<file path="src/rtl/parking_gate_controller_pkg.sv">
// rtl/parking_gate_controller_pkg.sv - gate FSM encodings and default lot parameters
package parking_gate_controller_pkg;

  typedef enum logic {
    ST_IDLE = 1'b0,
    ST_OPEN = 1'b1
  } gate_state_t;

  localparam int DEF_CAPACITY    = 200;
  localparam int DEF_CNT_W       = 8;
  localparam int DEF_GATE_CYCLES = 4;

endpackage

</file>
<file path="src/rtl/parking_gate_controller_if.sv">
// rtl/parking_gate_controller_if.sv - car sensor inputs and gate/status outputs
interface parking_gate_controller_if
  import parking_gate_controller_pkg::*;
#(
  parameter int CNT_W = DEF_CNT_W
);
  logic             entry;
  logic             exit;
  logic             entry_grant;
  logic             entry_deny;
  logic             gate_open;
  logic [CNT_W-1:0] parked_count;
  logic [CNT_W-1:0] parking_capacity;
  logic             full;
  logic             empty;
  logic             exit_error;

  modport master (
    output entry, exit,
    input  entry_grant, entry_deny, gate_open, parked_count,
           parking_capacity, full, empty, exit_error
  );

  modport slave (
    input  entry, exit,
    output entry_grant, entry_deny, gate_open, parked_count,
           parking_capacity, full, empty, exit_error
  );
endinterface

</file>
<file path="src/rtl/parking_gate_controller_gate_timer.sv">
// rtl/parking_gate_controller_gate_timer.sv - OPEN dwell timer, done pulses on the last open cycle
module gate_timer
  import parking_gate_controller_pkg::*;
#(
  parameter int GATE_CYCLES = DEF_GATE_CYCLES
) (
  input  logic clk,
  input  logic reset,
  input  logic i_load,
  output logic o_done
);
  localparam int TW = (GATE_CYCLES > 1) ? $clog2(GATE_CYCLES) : 1;
  localparam logic [TW-1:0] LOAD_VAL = TW'(GATE_CYCLES - 1);

  logic          r_run;
  logic [TW-1:0] r_cnt;

  always_ff @(posedge clk) begin
    if (reset) begin
      r_run <= 1'b0;
      r_cnt <= '0;
    end else if (i_load) begin
      r_run <= 1'b1;
      r_cnt <= LOAD_VAL;
    end else if (r_run) begin
      if (r_cnt == '0) r_run <= 1'b0;
      else             r_cnt <= r_cnt - 1'b1;
    end
  end

  assign o_done = r_run && (r_cnt == '0);
endmodule

</file>
<file path="src/rtl/parking_gate_controller.sv">
// rtl/parking_gate_controller.sv - entry gate FSM with saturating occupancy counter
module parking_gate_controller
  import parking_gate_controller_pkg::*;
#(
  parameter int CAPACITY    = DEF_CAPACITY,
  parameter int CNT_W       = DEF_CNT_W,
  parameter int GATE_CYCLES = DEF_GATE_CYCLES
) (
  input logic                     clk,
  input logic                     reset,
  parking_gate_controller_if.slave bus
);
  localparam logic [CNT_W-1:0] CAP = CNT_W'(CAPACITY);

  gate_state_t      r_state;
  logic [CNT_W-1:0] r_count;
  logic [CNT_W-1:0] r_free;
  logic             r_grant;
  logic             r_deny;
  logic             r_gate_open;
  logic             r_full;
  logic             r_empty;
  logic             r_exit_error;

  logic             w_idle;
  logic             w_accept;
  logic             w_refuse;
  logic             w_dec;
  logic             w_done;
  logic [CNT_W-1:0] w_count_nxt;

  // A concurrent exit frees the space the entering car takes, so full does not block it.
  assign w_idle   = (r_state == ST_IDLE);
  assign w_accept = w_idle && bus.entry && (!r_full || bus.exit);
  assign w_refuse = w_idle && bus.entry && r_full && !bus.exit;
  assign w_dec    = bus.exit && !r_empty;

  always_comb begin
    w_count_nxt = r_count;
    if (w_accept && !bus.exit) begin
      if (r_count != CAP) w_count_nxt = r_count + 1'b1;
    end else if (!w_accept && w_dec) begin
      w_count_nxt = r_count - 1'b1;
    end
  end

  gate_timer #(.GATE_CYCLES(GATE_CYCLES)) u_gate_timer (
    .clk    (clk),
    .reset  (reset),
    .i_load (w_accept),
    .o_done (w_done)
  );

  always_ff @(posedge clk) begin
    if (reset) begin
      r_state      <= ST_IDLE;
      r_count      <= '0;
      r_free       <= CAP;
      r_grant      <= 1'b0;
      r_deny       <= 1'b0;
      r_gate_open  <= 1'b0;
      r_full       <= 1'b0;
      r_empty      <= 1'b1;
      r_exit_error <= 1'b0;
    end else begin
      r_grant <= w_accept;
      r_deny  <= w_refuse;
      r_count <= w_count_nxt;
      r_free  <= CAP - w_count_nxt;
      r_full  <= (w_count_nxt == CAP);
      r_empty <= (w_count_nxt == '0);
      if (bus.exit && r_empty && !w_accept) r_exit_error <= 1'b1;
      case (r_state)
        ST_IDLE: if (w_accept) begin
          r_state     <= ST_OPEN;
          r_gate_open <= 1'b1;
        end
        ST_OPEN: if (w_done) begin
          r_state     <= ST_IDLE;
          r_gate_open <= 1'b0;
        end
      endcase
    end
  end

  assign bus.entry_grant      = r_grant;
  assign bus.entry_deny       = r_deny;
  assign bus.gate_open        = r_gate_open;
  assign bus.parked_count     = r_count;
  assign bus.parking_capacity = r_free;
  assign bus.full             = r_full;
  assign bus.empty            = r_empty;
  assign bus.exit_error       = r_exit_error;
endmodule

</file>
<file path="src/flat_wrapper.sv">
// flat-port wrapper written by rule: the top's interface ports become plain ports
module parking_gate_controller_flat import parking_gate_controller_pkg::*;
#(
  parameter int CAPACITY    = DEF_CAPACITY,
  parameter int CNT_W       = DEF_CNT_W,
  parameter int GATE_CYCLES = DEF_GATE_CYCLES
)
  (clk, reset, bus_entry, bus_exit, bus_entry_grant, bus_entry_deny, bus_gate_open, bus_parked_count, bus_parking_capacity, bus_full, bus_empty, bus_exit_error);
  parking_gate_controller_if #(.CNT_W(CNT_W)) bus_i ();
  input logic clk;
  input logic reset;
  input wire logic [$bits(bus_i.entry)-1:0] bus_entry;
  input wire logic [$bits(bus_i.exit)-1:0] bus_exit;
  output wire logic [$bits(bus_i.entry_grant)-1:0] bus_entry_grant;
  output wire logic [$bits(bus_i.entry_deny)-1:0] bus_entry_deny;
  output wire logic [$bits(bus_i.gate_open)-1:0] bus_gate_open;
  output wire logic [$bits(bus_i.parked_count)-1:0] bus_parked_count;
  output wire logic [$bits(bus_i.parking_capacity)-1:0] bus_parking_capacity;
  output wire logic [$bits(bus_i.full)-1:0] bus_full;
  output wire logic [$bits(bus_i.empty)-1:0] bus_empty;
  output wire logic [$bits(bus_i.exit_error)-1:0] bus_exit_error;
  assign bus_i.entry = bus_entry;
  assign bus_i.exit = bus_exit;
  assign bus_entry_grant = bus_i.entry_grant;
  assign bus_entry_deny = bus_i.entry_deny;
  assign bus_gate_open = bus_i.gate_open;
  assign bus_parked_count = bus_i.parked_count;
  assign bus_parking_capacity = bus_i.parking_capacity;
  assign bus_full = bus_i.full;
  assign bus_empty = bus_i.empty;
  assign bus_exit_error = bus_i.exit_error;
  parking_gate_controller #(.CAPACITY(CAPACITY), .CNT_W(CNT_W), .GATE_CYCLES(GATE_CYCLES)) u_core (.clk(clk), .reset(reset), .bus(bus_i));
endmodule
</file>
<file path="config.mk">
export PLATFORM = asap7
export DESIGN_NAME = parking_gate_controller_flat
export DESIGN_NICKNAME = d
export VERILOG_FILES = /design/src/rtl/parking_gate_controller_pkg.sv /design/src/rtl/parking_gate_controller_if.sv /design/src/rtl/parking_gate_controller_gate_timer.sv /design/src/rtl/parking_gate_controller.sv /design/src/flat_wrapper.sv
export SDC_FILE = /design/constraint.sdc
export NUM_CORES = 1
export LEC_CHECK = 0
export BUFFER_PORTS_ARGS = -buffer_cell BUFx2_ASAP7_75t_R
export CORE_ASPECT_RATIO = 1.25
export CORE_MARGIN = 1
export CORE_UTILIZATION = 50
export CORNER = TC
export CTS_BUF_LIST = BUFx8_ASAP7_75t_R
export DETAILED_ROUTE_END_ITERATION = 16
export PLACE_DENSITY = 0.73
export REMOVE_ABC_BUFFERS = 1
export SYNTH_ARGS = -nofsm -noshare
export SYNTH_HDL_FRONTEND = slang
export SYNTH_SLANG_ARGS = --single-unit
</file>
<file path="constraint.sdc">
# times in ps, capacitances in fF
create_clock -name clk -period 320 [get_ports clk]
set_clock_uncertainty 15 [all_clocks]
set_input_delay 64 -clock clk [delete_from_list [all_inputs] [get_ports clk]]
set_output_delay 64 -clock clk [all_outputs]
set_load 0.5 [all_outputs]
</file>
<file path="asap7_excerpts/config.mk">
# From asap7/config.mk (excerpt)
# The design's config.mk overrides what is set with ?=.
export DONT_USE_CELLS          = *x1p*_ASAP7* *xp*_ASAP7*
export DONT_USE_CELLS          += SDF* ICG*
export PLACE_DENSITY ?= 0.60
export MIN_ROUTING_LAYER       ?= M2
export MIN_CLK_ROUTING_LAYER   ?= M4
export MAX_ROUTING_LAYER       ?= M7
</file>
<file path="asap7_excerpts/tech.lef">
# From asap7/lef/asap7_tech_1x_201209.lef (excerpt)
LAYER M2
  TYPE ROUTING ;
  DIRECTION HORIZONTAL ;
  WIDTH 0.018 ;
  PITCH 0.045 0.036 ;
END M2
LAYER M3
  TYPE ROUTING ;
  DIRECTION VERTICAL ;
  PITCH 0.036 ;
  WIDTH 0.018 ;
END M3
LAYER M4
  TYPE ROUTING ;
  DIRECTION HORIZONTAL ;
  PITCH 0.048 ;
  WIDTH 0.024 ;
END M4
LAYER M5
  TYPE ROUTING ;
  DIRECTION VERTICAL ;
  PITCH 0.048 ;
  WIDTH 0.024 ;
END M5
LAYER M6
  TYPE ROUTING ;
  DIRECTION HORIZONTAL ;
  PITCH 0.064 ;
  WIDTH 0.032 ;
END M6
LAYER M7
  TYPE ROUTING ;
  DIRECTION VERTICAL ;
  PITCH 0.064 ;
  WIDTH 0.032 ;
  TYPE ROUTING ;
  DIRECTION VERTICAL ;
END M7
# From asap7/lef/asap7sc7p5t_28_R_1x_220121a.lef (excerpt)
SITE asap7sc7p5t
  CLASS CORE ;
  SIZE 0.054 BY 0.270 ;
END asap7sc7p5t
</file>
<file path="asap7_excerpts/setRC.tcl">
# From asap7/setRC.tcl (excerpt)
# Resistance in kohm and capacitance in fF, per um of wire. Final timing uses extracted values instead.
set_layer_rc -layer M2 -resistance 4.62311E-02 -capacitance 1.84542E-01
set_layer_rc -layer M3 -resistance 3.63251E-02 -capacitance 1.53955E-01
set_layer_rc -layer M4 -resistance 2.03083E-02 -capacitance 1.89434E-01
set_layer_rc -layer M5 -resistance 1.93005E-02 -capacitance 1.71593E-01
set_layer_rc -layer M6 -resistance 1.18619E-02 -capacitance 1.76146E-01
set_layer_rc -layer M7 -resistance 1.25311E-02 -capacitance 1.47030E-01
set_wire_rc -signal -resistance 3.23151E-02 -capacitance 1.73323E-01
set_wire_rc -clock -resistance 5.13971E-02 -capacitance 1.44549E-01
</file>
<file path="asap7_excerpts/cells.lib">
/* Parts of the Liberty data used for synthesis and timing (excerpt, values as in the source).
   Cells: for some kinds of gate, the type with the most total area after synthesis of the first
   run. It also covers part of the worst setup path after synthesis of the first run. Some of that
   path's arcs have their delay table, in full. Units and nominal conditions, the same in each file,
   are given once. Other cells, attributes and tables are omitted. */
/* asap7/lib/NLDM/asap7sc7p5t_INVBUF_RVT_TT_nldm_220122.lib.gz */
library (asap7sc7p5t_INVBUF_RVT_TT_nldm_211120) {
  delay_model : table_lookup;
  capacitive_load_unit (1,ff);
  leakage_power_unit : "1pW";
  time_unit : "1ps";
  voltage_unit : "1V";
  nom_temperature : 25;
  nom_voltage : 0.7;
  operating_conditions (PVT_0P7V_25C) {
    process : 1;
    temperature : 25;
    voltage : 0.7;
  }
  cell (INVx1_ASAP7_75t_R) {
    area : 0.04374;
    leakage_power () {
      value : 51.1588;
    }
    pin (Y) {
      direction : output;
      function : "!A";
      max_capacitance : 46.08;
    }
    pin (A) {
      direction : input;
      capacitance : 0.619928;
    }
  }
}
/* asap7/lib/NLDM/asap7sc7p5t_OA_RVT_TT_nldm_211120.lib.gz */
library (asap7sc7p5t_OA_RVT_TT_nldm_211120) {
  lu_table_template (delay_template_7x7_x1) {
    variable_1 : input_net_transition;
    variable_2 : total_output_net_capacitance;
  }
  cell (OA21x2_ASAP7_75t_R) {
    area : 0.10206;
    pin (Y) {
      direction : output;
      function : "(A1 * B) + (A2 * B)";
      max_capacitance : 92.16;
      timing () {
        related_pin : "A2";
        timing_sense : positive_unate;
        timing_type : combinational;
        cell_rise (delay_template_7x7_x1) {
          index_1 ("5, 10, 20, 40, 80, 160, 320");
          index_2 ("1.44, 2.88, 5.76, 11.52, 23.04, 46.08, 92.16");
          values ( \
            "20.4887, 24.1613, 30.5242, 42.2934, 65.2524, 110.895, 202.052", \
            "21.9589, 25.6327, 31.9927, 43.7654, 66.7226, 112.372, 203.535", \
            "25.0815, 28.7889, 35.1427, 46.9353, 69.8954, 115.543, 206.698", \
            "30.4579, 34.2161, 40.6171, 52.3912, 75.3931, 120.895, 212.078", \
            "37.5219, 41.3087, 47.7612, 59.6693, 82.7728, 128.479, 219.645", \
            "46.9983, 50.9958, 57.5729, 69.4294, 92.5003, 138.457, 229.699", \
            "59.203, 63.6629, 70.8794, 82.654, 105.725, 151.373, 243.092" \
          );
        }
      }
    }
    pin (A1) {
      direction : input;
      capacitance : 0.554684;
    }
    pin (A2) {
      direction : input;
      capacitance : 0.584891;
    }
    pin (B) {
      direction : input;
      capacitance : 0.572654;
    }
  }
}
/* asap7/lib/NLDM/asap7sc7p5t_SEQ_RVT_TT_nldm_220123.lib */
library (asap7sc7p5t_SEQ_RVT_TT_nldm_220123) {
  lu_table_template (delay_template_7x7) {
    variable_1 : input_net_transition;
    variable_2 : total_output_net_capacitance;
  }
  cell (DFFHQNx1_ASAP7_75t_R) {
    area : 0.2916;
    leakage_power () {
      value : 229.737;
    }
    pin (QN) {
      direction : output;
      function : "IQN";
      max_capacitance : 46.08;
      timing () {
        related_pin : "CLK";
        timing_sense : non_unate;
        timing_type : rising_edge;
        cell_fall (delay_template_7x7) {
          index_1 ("5, 10, 20, 40, 80, 160, 320");
          index_2 ("0.72, 1.44, 2.88, 5.76, 11.52, 23.04, 46.08");
          values ( \
            "45.3965, 50.6291, 58.9449, 71.3712, 92.0028, 130.155, 205.035", \
            "47.1353, 52.3665, 60.6831, 73.1098, 93.7363, 131.906, 206.78", \
            "50.4067, 55.6394, 63.9543, 76.3841, 97.0178, 135.181, 210.049", \
            "56.0443, 61.2689, 69.5821, 82.014, 102.663, 140.816, 215.688", \
            "63.7522, 69.0054, 77.3232, 89.7627, 110.403, 148.556, 223.446", \
            "74.2208, 79.4393, 87.7537, 100.194, 120.85, 159.017, 233.905", \
            "88.24, 93.4425, 101.744, 114.199, 134.848, 173.039, 247.907" \
          );
        }
      }
    }
    pin (CLK) {
      direction : input;
      capacitance : 0.474736;
    }
    pin (D) {
      direction : input;
      capacitance : 0.558822;
    }
    ff (IQN,IQNN) {
      clocked_on : "CLK";
      next_state : "!D";
    }
  }
}
/* asap7/lib/NLDM/asap7sc7p5t_SIMPLE_RVT_TT_nldm_211120.lib.gz */
library (asap7sc7p5t_SIMPLE_RVT_TT_nldm_211120) {
  lu_table_template (delay_template_7x7_x1) {
    variable_1 : input_net_transition;
    variable_2 : total_output_net_capacitance;
  }
  cell (NAND2x2_ASAP7_75t_R) {
    area : 0.1458;
    pin (Y) {
      direction : output;
      function : "(!A) + (!B)";
      max_capacitance : 92.16;
      timing () {
        related_pin : "A";
        timing_sense : negative_unate;
        timing_type : combinational;
        cell_rise (delay_template_7x7_x1) {
          index_1 ("5, 10, 20, 40, 80, 160, 320");
          index_2 ("1.44, 2.88, 5.76, 11.52, 23.04, 46.08, 92.16");
          values ( \
            "10.308, 13.3441, 19.0595, 30.568, 53.4593, 99.1586, 190.513", \
            "12.0015, 14.9962, 20.89, 32.3737, 55.2773, 100.898, 192.259", \
            "15.6461, 18.69, 24.5359, 36.0475, 58.9927, 104.532, 195.885", \
            "21.1904, 25.2834, 32.0861, 43.7188, 66.3631, 112.205, 203.298", \
            "28.903, 34.6813, 43.8463, 58.3173, 81.7271, 126.992, 217.873", \
            "40.2223, 47.9293, 60.3941, 80.5302, 110.895, 157.637, 248.58", \
            "56.9282, 67.1518, 84.3181, 111.403, 153.341, 214.891, 310.729" \
          );
        }
      }
    }
    pin (A) {
      direction : input;
      capacitance : 1.92205;
    }
    pin (B) {
      direction : input;
      capacitance : 2.03952;
    }
  }
  cell (NOR2x1_ASAP7_75t_R) {
    area : 0.08748;
    leakage_power () {
      value : 82.0628;
    }
    pin (Y) {
      direction : output;
      function : "(!A * !B)";
      max_capacitance : 46.08;
    }
    pin (A) {
      direction : input;
      capacitance : 1.00136;
    }
    pin (B) {
      direction : input;
      capacitance : 1.01718;
    }
  }
  cell (XNOR2x2_ASAP7_75t_R) {
    area : 0.16038;
    leakage_power () {
      value : 236.537;
    }
    pin (Y) {
      direction : output;
      function : "(A * B) + (!A * !B)";
      max_capacitance : 92.16;
    }
    pin (A) {
      direction : input;
      capacitance : 0.972655;
    }
    pin (B) {
      direction : input;
      capacitance : 0.940348;
    }
  }
}
</file>
* Cells and area after synthesis of the first run, for the excerpt's cell types
Cells by type:
- DFFHQNx1 | count 25, area of all instances 7.290 um2
- XNOR2x2 | count 9, area of all instances 1.443 um2
- INVx1 | count 30, area of all instances 1.312 um2
- NOR2x1 | count 13, area of all instances 1.137 um2
- OA21x2 | count 5, area of all instances 0.510 um2
- NAND2x2 | count 1, area of all instances 0.146 um2
- types not in the excerpt (24) | count 70, area of all instances 7.509 um2
- all cells | count 153, area of all instances 19.348 um2

* Slew, load and delay along the worst setup path after synthesis of the first run
No wires, ideal clock.
Launch: kind register to register, launch clock arrival 0.0 ps
Arcs:
- DFFHQNx1 | pins CLK to QN, transitions rise to fall, slew at the input 0.0 ps, fanout 4, load 4.36 fF, arc delay 63.6 ps, output arrival 63.6 ps
- NAND2x2 | pins A to Y, transitions fall to rise, slew at the input 44.3 ps, fanout 7, load 3.72 fF, arc delay 28.4 ps, output arrival 91.9 ps
- AND5x1 | pins E to Y, transitions rise to rise, slew at the input 30.7 ps, fanout 2, load 1.70 fF, arc delay 48.0 ps, output arrival 139.9 ps
- AO21x1 | pins A2 to Y, transitions rise to rise, slew at the input 25.6 ps, fanout 1, load 0.94 fF, arc delay 23.4 ps, output arrival 163.3 ps
- XNOR2x2 | pins B to Y, transitions rise to fall, slew at the input 13.5 ps, fanout 6, load 5.18 fF, arc delay 44.9 ps, output arrival 208.2 ps
- AOI21x1 | pins B to Y, transitions fall to rise, slew at the input 24.3 ps, fanout 5, load 3.56 fF, arc delay 27.6 ps, output arrival 235.8 ps
- OA21x2 | pins A2 to Y, transitions rise to rise, slew at the input 39.3 ps, fanout 1, load 0.55 fF, arc delay 27.9 ps, output arrival 263.8 ps
- OA21x2 | pins A1 to Y, transitions rise to rise, slew at the input 9.2 ps, fanout 1, load 0.56 fF, arc delay 20.0 ps, output arrival 283.8 ps
End of the path: arrival 283.8 ps, required time 287.6 ps, slack 3.8 ps

==> impl_results.md, run 1 <==
- Status: complete, no violations
- Gate Count Post-Synth: 153
- Slew HR: 81.9%
- Worst-Margin Slew: 58.0 ps
- Routed WL: 354 µm
- M4 WL: 29 µm
- CTS Hold Bufs: 0
- Vias in the first global route: 1400
- Ys async rst share: 0%
- Sink Count: 25
- Max VDD drop: 0.00720 V
- DRT iter0 DRCs: 26
- Hold Path Depth: 3
- Root Driver: BUFx8
- Pin count of the biggest net entering global routing: 17
- CTS clk-pin slew, worst paths: 18 ps
- DRT Pass-1 Iters: 2
- Core Area: 37.2 µm²
- Setup TNS: 0 ps
- Gr usage total: 6.82%
- Synthesis-stage register bit count: 25
- Deepest clock path buffer count: 2
- Synth-to-layout area growth: 28.9%
- M3 WL: 187 µm
- Design Power: 0.000411 W
- # rows: 25
- Most frequent cells in the layout: INVx1, BUFx2, DFFHQNx1
- Min Clock Period, post-route: 312 ps
- Die area: 67.7 µm²
- Die width: 7.56 µm
- Startpoint types: register
- R2r worst-path depth: 7
- Starting Density: 52.0%
- Placed instance area: 24.1 µm²
- Post-synthesis sequential area ratio: 37.7%
- DRC viols: 0
- Crit path required time: 348 ps
- Pwr dens: 16500 mW/mm²
- CTS tree: done
- Maximum level of the CTS H-tree: 1
- Die Ht: 8.95 µm
- Count of cell types in the netlist: 30
- Final Hold Fails: 0
- CTS Buf Count: 3
- Final setup fails: 0
- M2 wire length: 114 µm
- Leak pwr: 23.3 nW
- CP endpoint kind: register
- YS warnings: 1
- Via count: 1427
- CP arrival: 341 ps
- GR Overflow Total: 0
- Final Slew Violations: 0
- Via density per instance: 5.73
- Drt wl/cell: 1.42 µm
- Layout cell share with drive strength beyond 1: 46.2%
- Fmax achieved: 3.20 GHz
- Area of the mapped netlist: 19.3 µm²
- Hold WC Path Type: in2reg
- Worst-Skew Late Latency: 46 ps
- Post-DP HPWL: 286 µm
- CP Max Fanout: 5
- Design Area, Final: 24.9 µm²
- Crit path kind: reg2reg
- Commonest non-fill, non-tap cell in the layout: INVx1
- Dpl ws: -6.51 ps
- Syn_area_per_cell: 0.126 µm²
- RSZ-0062 raised after global routing: no
- First-pass GRT wire length: 597 µm
- Final nets: 204
- Number of max-cap violations: 0
- Number of antenna-violating nets in the routed design: 0
- Final Util: 67.1%
- Boundary Pins: 26
- Primary FF master, synth: DFFHQNx1
- Gp weighted congestion: 0.506
- Final Cycle Share: 97.6%
- N_diodes: 0
- Port bufs: 25
- Final WS setup: 7.55 ps
[timing repair]
action	in CTS	in global routing
setup buffers	0	2
gates resized for setup	0	2
endpoints found under the setup margin	0	5
[Yosys cell counts (2+ instances only)]
cell type	n	area share (%)
OAI21x1	2	1.2
AND2x4	2	1.5
BUFx2	4	1.5
AND5x1	2	1.2
OA21x2	5	2.6
OR2x2	4	1.8
AND5x2	2	3.0
XNOR2x2	9	7.5
OA211x2	4	2.4
AND3x1	6	2.7
AND2x2	6	2.7
DFFHQNx1	25	38
OR3x1	8	3.6
AOI21x1	3	1.8
INVx1	30	6.8
NAND2x1	3	1.4
AO21x1	12	5.4
XOR2x2	2	1.7
NOR2x1	13	5.9
[kinds of logic (layout without fill, tap and decap cells)]
| kind of cell | count (synthesis) | count (layout) | share of synthesized area [%] |
|---|---|---|---|
| AO/OA/AOI/OAI | 31 | 31 | 17.3 |
| buffers and inverters | 35 | 81 | 8.59 |
| flip-flops | 25 | 25 | 37.7 |
| XOR/XNOR | 11 | 11 | 9.12 |
| AND/OR/NAND/NOR | 51 | 51 | 27.3 |
[metal layers]
| metal | global-route usage (%) | part of all wire, % |
|---|---|---|
| M2 | 12.7 | 32 |
| M3 | 14.7 | 53 |
| M4 | 2.00 | 8.2 |
| M5 | 3.62 | 6.2 |
| M6 | 0 | 0 |
| M7 | 0 | 0 |
[state kept, by name, indices dropped and copies added (netlist names)]
name / count
u_core.bus.empty: 1
u_core.bus.entry_deny: 1
u_core.bus.entry_grant: 1
u_core.bus.exit_error: 1
u_core.bus.full: 1
u_core.bus.gate_open: 1
u_core.bus.parked_count: 7
u_core.bus.parking_capacity: 8
u_core.r_state: 1
u_core.u_gate_timer.r_cnt: 2
u_core.u_gate_timer.r_run: 1
[through the flow]
stage	instances	hold WS (ps)
3_3_place_gp	243	52.9
3_5_place_dp	243	53.8
2_1_floorplan	149	43.7
6_report	249	44.1
4_1_cts	247	44.8
5_1_grt	249	46.8
[worst max-delay path, cell delays in order, from the launching register on]
cell      delay, ps
DFFHQNx1         67
NAND2x2          23
AND5x1           48
AO21x1           25
XNOR2x2          42
AOI21x1          28
XNOR2x2          42
AND2x4           18
[power by group]
group,internal [W],total [W],switching (W)
Clock,0.0000329,0.0000617,0.0000288
Sequential,0.000130,0.000144,0.0000139
Combinational,0.000117,0.000205,0.0000882
Total,0.000280,0.000411,0.000131
[worst paths after layout]
kind | slack [ps] | endpoint | start
worst max-delay path | 8 | u_core.bus.parking_capacity[4] | u_core.r_state
worst min-delay path | 44 | u_core.bus.parking_capacity[3] | reset
worst max register to register | 8 | u_core.bus.parking_capacity[4] | u_core.r_state
worst min register to register | 54 | u_core.bus.exit_error | u_core.bus.exit_error
[area by class of cell]
| cell class | count | area, µm² |
|---|---|---|
| Multi-Input combinational cell | 93 | 10.5 |
| Tap cell | 50 | 1.46 |
| Clock buffer | 3 | 0.525 |
| Timing Repair Buffer | 46 | 3.78 |
| Sequential cell | 25 | 7.29 |
| Inverter | 31 | 1.37 |
| Clock inverter | 1 | 0.0583 |
| Fill cell | 204 | 12.2 |
Note: power is estimated with default switching activity, not from simulation.
==> run 2, diff against run 1 <==
--- a/config.mk
+++ b/config.mk
@@ -10,8 +10,8 @@
 export CORE_MARGIN = 1
 export CORE_UTILIZATION = 50
 export CORNER = TC
-export CTS_BUF_LIST = BUFx8_ASAP7_75t_R
 export DETAILED_ROUTE_END_ITERATION = 16
+export GPL_TIMING_DRIVEN = 0
 export PLACE_DENSITY = 0.73
 export REMOVE_ABC_BUFFERS = 1
 export SYNTH_ARGS = -nofsm -noshare
==> constraint.sdc (replaced) <==
# times in ps, capacitances in fF
create_clock -name clk -period 320 [get_ports clk]
set_clock_uncertainty 15 [all_clocks]
set_input_delay 64 -clock clk [delete_from_list [all_inputs] [get_ports clk]]
set_output_delay 64 -clock clk [all_outputs]
set_load 2 [all_outputs]
==> impl_results.md, run 2 (synthesis results as in run 1) <==
- Commonest non-fill, non-tap cell in the layout: INVx1
- Worst R2R Setup Slack: -0.2 ps
- Number of antenna-violating nets in the routed design: 0
- DRC viols: 0
- CP Max Fanout: 6
- Stages on the worst setup path: 8
- Slew HR: 72.6%
- Worst-Margin Slew: 87.7 ps
- Int Power: 0.000252 W
- Most frequent cells in the layout: INVx1, BUFx2, DFFHQNx1
- R2r endpoint: u_core.bus.parking_capacity[7]
- Sink Count: 25
- Hold WC Path Type: in2reg
- Post-DP HPWL: 264 µm
- Gp weighted congestion: 0.507
- Sw frac: 35.3%
- First-pass GRT wire length: 560 µm
- Root Driver: BUFx2
- CTS Buf Count: 3
- Startpoint types: register
- Min Clock Period, post-route: 320 ps
- CP Capture Point: u_core.bus.parking_capacity[7]
- Crit path kind: reg2reg
- Die width: 7.56 µm
- Number of max-cap violations: 0
- DRT Pass-1 Iters: 2
- Vias in the first global route: 1385
- Gr usage total: 6.39%
- CP arrival: 344 ps
- Layout cell share with drive strength beyond 1: 45.8%
- GR Overflow Total: 0
- Status: complete, but fails checks
- Synth-to-layout area growth: 25.0%
- Max VDD drop: 0.00505 V
- Worst-Skew Late Latency: 50 ps
- Pwr dens: 16100 mW/mm²
- Final Slew Violations: 0
- CP peak stage delay: 78 ps
- Fmax achieved: 3.12 GHz
- Drt wl/cell: 1.41 µm
- Setup TNS: -0.154 ps
- Maximum level of the CTS H-tree: 1
- Violated checks: negative setup slack
- Via density per instance: 5.86
- R2r worst-path depth: 8
- DRT iter0 DRCs: 8
- Die Ht: 8.95 µm
- Final setup fails: 1
- Leak pwr: 21.9 nW
- Core Area: 37.2 µm²
- Worst-path cell chain: NAND2x2 > BUFx6f > AND3x2 > AO32x1 > XNOR2x2 > NAND2x1 > OA21x2 > OA21x2
- Max reg flops: 8
- Worst Setup SP: u_core.r_state
- Final Cycle Share: 100%
- Fillers: 214
- Routed WL: 342 µm
- Final WS setup: -0.154 ps
- N_diodes: 0
- WP buf/inv: 1
- Deepest clock path buffer count: 2
- Register area: 7.32 µm²
- # rows: 25
- Slowest-stage cell, CP: DFFHQNx2
- Starting Density: 52.0%
- CP endpoint kind: register
- Crit path required time: 344 ps
- CTS clk-pin slew, worst paths: 40 ps
- Boundary Pins: 26
- Pin count of the biggest net entering global routing: 18
- Final Hold Fails: 0
- Design Power: 0.000389 W
- Power share of the combinational group: 52.7%
- Sequential Power Share: 37.2%
- Final nets: 197
- RSZ-0062 raised after global routing: yes
- Delay-heaviest family, CP: flip-flops
- Port bufs: 25
- CP most frequent cell: OA21x2
- Multi-input gate area: 10.6 µm²
- RR Startpoint: u_core.r_state
- Sw Pwr: 0.000137 W
- Clock Power Share: 10.1%
- Via count: 1419
- CTS tree: done
- Die area: 67.7 µm²
-- run 2: changes by cell type in the layout (fill, tap and decap cells not counted), sizes merged --
cell,delta
INV,-1
BUF,-6
-- run 2: worst min-delay path by stage --
stage / to / cells past startpoint / start / slack (ps)
finish: u_core.bus.entry_deny / 3 / bus_exit / 27
global route: u_core.bus.entry_deny / 3 / bus_exit / 27
CTS: u_core.bus.entry_deny / 3 / bus_exit / 26
detailed placement: u_core.bus.exit_error / 2 / u_core.bus.exit_error / 53
global placement: u_core.bus.exit_error / 2 / u_core.bus.exit_error / 53
floorplan: u_core.bus.parking_capacity[5] / 1 / reset / 44
-- run 2: worst min-delay path, cell delays in order --
cell and delay [ps]:
BUFx2 22, OR4x1 19, INVx1 7
-- run 2: per-layer routing --
metal	GRT usage (%)	routed length (µm)
M4	2.00	24
M7	0	0
M5	3.00	18
M6	0	0
M2	11.2	117
M3	14.5	182
-- run 2: cell type report --
| class | instances | share of cell area [%] |
|---|---|---|
| clock buffers | 4 | 1.21 |
| inverters | 31 | 5.67 |
| multi-input cells | 93 | 44.0 |
| flip-flops and latches | 25 | 30.3 |
| well taps | 50 | 6.03 |
| repair buffers | 39 | 12.8 |
-- run 2: power groups by stage --
stage	Combinational, W	Sequential, W	Clock (W)
floorplan	0.000147	0.000148	0
global placement	0.000180	0.000149	0
detailed placement	0.000182	0.000150	0
CTS	0.000196	0.000145	0.0000399
global route	0.000215	0.000146	0.0000425
finish	0.000205	0.000145	0.0000394
-- run 2: what timing repair did --
| action | CTS | global route |
|---|---|---|
| gates resized for setup | 3 | 2 |
| hold buffers | 0 | 0 |
| setup endpoints to repair | 6 | 6 |
| endpoints found under the hold margin | 0 | 0 |
| setup buffers | 8 | 6 |
| pin swaps | 11 | 8 |
-- run 2: metrics by stage --
stage	util [%]	instances	hold WS, ps	cell area [µm²]	setup WS [ps]
after floorplan	-	149	43.7	19.1	3.75
after detailed placement	60.1	224	53.1	22.3	-19.1
final	65.1	242	27.4	24.2	-0.154
after CTS	63.1	236	25.8	23.5	-0.360
after global placement	60.1	224	53.0	22.3	-17.5
after global routing	65.1	242	27.2	24.2	-5.98
==> run 3, diff against run 2 <==
--- a/config.mk
+++ b/config.mk
@@ -6,7 +6,7 @@
 export NUM_CORES = 1
 export LEC_CHECK = 0
 export BUFFER_PORTS_ARGS = -buffer_cell BUFx2_ASAP7_75t_R
-export CORE_ASPECT_RATIO = 1.25
+export CORE_ASPECT_RATIO = 0.5
 export CORE_MARGIN = 1
 export CORE_UTILIZATION = 50
 export CORNER = TC
@@ -14,6 +14,9 @@
 export GPL_TIMING_DRIVEN = 0
 export PLACE_DENSITY = 0.73
 export REMOVE_ABC_BUFFERS = 1
+export SETUP_SLACK_MARGIN = 50.0
 export SYNTH_ARGS = -nofsm -noshare
 export SYNTH_HDL_FRONTEND = slang
+export SYNTH_HIERARCHICAL = 1
+export SYNTH_MINIMUM_KEEP_SIZE = 0
 export SYNTH_SLANG_ARGS = --single-unit
==> impl_results.md, run 3 <==
- CP peak stage delay: 71 ps
- Worst-path cell chain: OR4x1 > OR5x1 > OR2x2 > AND2x4 > XNOR2x1 > XOR2x2 > NAND2x1
- Hold WC Path Type: in2reg
- Ys async rst share: 0%
- CP Max Fanout: 5
- Most frequent cells in the layout: BUFx2, INVx1, DFFHQNx1
- N_diodes: 0
- RSZ-0062 raised after global routing: yes
- Gate Count Post-Synth: 157
- Synth-to-layout area growth: 24.4%
- Min Clock Period, post-route: 324 ps
- Fmax achieved: 3.08 GHz
- Dpl ws: -41.6 ps
- Gp weighted congestion: 0.518
- Primary FF master, synth: DFFHQNx1
- Pwr dens: 14200 mW/mm²
- Final WS setup: -4.27 ps
- Gr usage total: 6.72%
- Die width: 10.8 µm
- Deepest clock path buffer count: 2
- DRT Pass-1 Iters: 4
- Core Area: 37.8 µm²
- First-pass GRT wire length: 581 µm
- Number of max-cap violations: 0
- CP endpoint kind: register
- Sink Count: 25
- Inst Count DP: 209
- Startpoint types: register
- Fillers: 217
- Area of the mapped netlist: 19.5 µm²
- Pin count of the biggest net entering global routing: 15
- Leak pwr: 23.7 nW
- Final setup fails: 3
- Boundary Pins: 26
- Synth area leaders: DFFHQNx1, INVx1, OA21x2, AO21x1, XNOR2x2
- Final Slew Violations: 0
- Violated checks: negative setup slack
- Final Hold Fails: 0
- Delay-heaviest family, CP: simple AND/OR/NAND/NOR gates
- Number of antenna-violating nets in the routed design: 0
- Via count: 1426
- Routed WL: 352 µm
- Post-DP HPWL: 236 µm
- Count of cell types in the netlist: 29
- Synthesis-stage register bit count: 25
- CP arrival: 346 ps
- Worst-Skew Late Latency: 51 ps
- Via density per instance: 6.17
- GR Overflow Total: 0
- Top cell type's share of synthesized area: 37.4%
- Worst-Margin Slew: 103 ps
- Status: complete, but fails checks
- Synth area leader: DFFHQNx1
- Vias in the first global route: 1364
- Final nets: 204
- DRC viols: 0
- CTS Buf Count: 3
- Crit path required time: 342 ps
- Layout cell share with drive strength beyond 1: 47.2%
- Hold slack: 23.2 ps
- Max VDD drop: 0.00351 V
- Maximum level of the CTS H-tree: 1
- Starting Density: 51.5%
- Die Ht: 6.41 µm
- Slew HR: 68.0%
- Crit path kind: reg2reg
- CTS clk-pin slew, worst paths: 44 ps
- Post-synthesis sequential area ratio: 37.4%
- Port bufs: 25
- Max reg flops: 8
- Root Driver: BUFx2
- Slowest-stage cell, CP: DFFHQNx2
- Setup TNS: -11.7 ps
- # rows: 16
- Cell Count, Final, Fillers Out: 231
- DRT iter0 DRCs: 16
- Worst R2R Setup Slack: -4 ps
- Commonest cells in the netlist: INVx1, DFFHQNx1, AO21x1, OA21x2, AND2x2
- Drt wl/cell: 1.52 µm
- WP buf/inv: 0
- CTS tree: done
- Commonest non-fill, non-tap cell in the layout: BUFx2
- Most frequent cell after synthesis: INVx1
- Final Cycle Share: 101%
- YS warnings: 34
- Die area: 69.4 µm²
- Syn_area_per_cell: 0.124 µm²
- CTS Hold Bufs: 0
## run 3: cell types whose count changed in the layout (fill, tap and decap cells not counted), sizes merged, moves of 3 or more
cell / before / now
OA21: 5 / 11
AND5: 4 / 0
OA211: 4 / 0
AND2: 8 / 11
AND4: 2 / 5
BUF: 43 / 46
NOR2: 13 / 10
## run 3: cell families (layout without fill, tap and decap cells)
| kind of cell | Yosys count | in the layout | synth area share, % |
|---|---|---|---|
| buffers and inverters | 35 | 76 | 9.51 |
| XOR/XNOR | 11 | 11 | 9.21 |
| AO/OA/AOI/OAI | 32 | 32 | 16.8 |
| AND/OR/NAND/NOR | 54 | 55 | 27.1 |
| flip-flops | 25 | 25 | 37.4 |
## run 3: area by class of cell
class	count	area, µm²	area share (%)
clock buffer	4	0.423	1.74
inverter	30	1.37	5.66
multi-input combinational	98	10.7	44.2
sequential	25	7.32	30.2
tap	32	0.933	3.85
timing repair buffer	42	3.48	14.4
## run 3: final timing paths
| path | start | cells past startpoint | endpoint |
|---|---|---|---|
| setup reg to reg | u_core/bus.parked_count[1] | 7 | u_core/bus.parking_capacity[6] |
| setup / recovery | u_core/bus.parked_count[1] | 7 | u_core/bus.parking_capacity[6] |
| hold reg to reg | u_core/bus.exit_error | 2 | u_core/bus.exit_error |
| hold / removal | bus_exit | 3 | u_core/bus.entry_deny |
## run 3: layer usage
layer,vias up,wire length [µm],track usage (%)
M7,-,0,0
M6,0,0,0
M5,0,14,2.05
M4,25,37,2.69
M3,85,163,13.0
M2,729,137,15.2
M1,587,-,-
## run 3: report_power, final
group / switching, W / internal, W / total [W]
clock: 0.0000289 / 0.0000228 / 0.0000517
sequential: 0.00000951 / 0.000121 / 0.000130
combinational: 0.0000780 / 0.0000847 / 0.000163
## run 3: tightest hold or removal path, cell delays in order
cell	delay, ps
BUFx2	20
OR4x1	19
INVx1	8
## run 3: metrics by stage
step	cell area (µm²)	power (W)	util (%)
2_1_floorplan	19.0	0.000248	-
3_3_place_gp	21.7	0.000274	57.5
3_5_place_dp	21.7	0.000275	57.5
4_1_cts	24.0	0.000345	63.5
5_1_grt	24.2	0.000356	64.1
6_report	24.2	0.000345	64.1
## run 3: repair_timing
item / in CTS / in global routing
setup buffers: 16 / 1
cloned: 1 / 0
endpoints found under the setup margin: 18 / 16
pin swaps: 15 / 5
resized for setup: 10 / 3
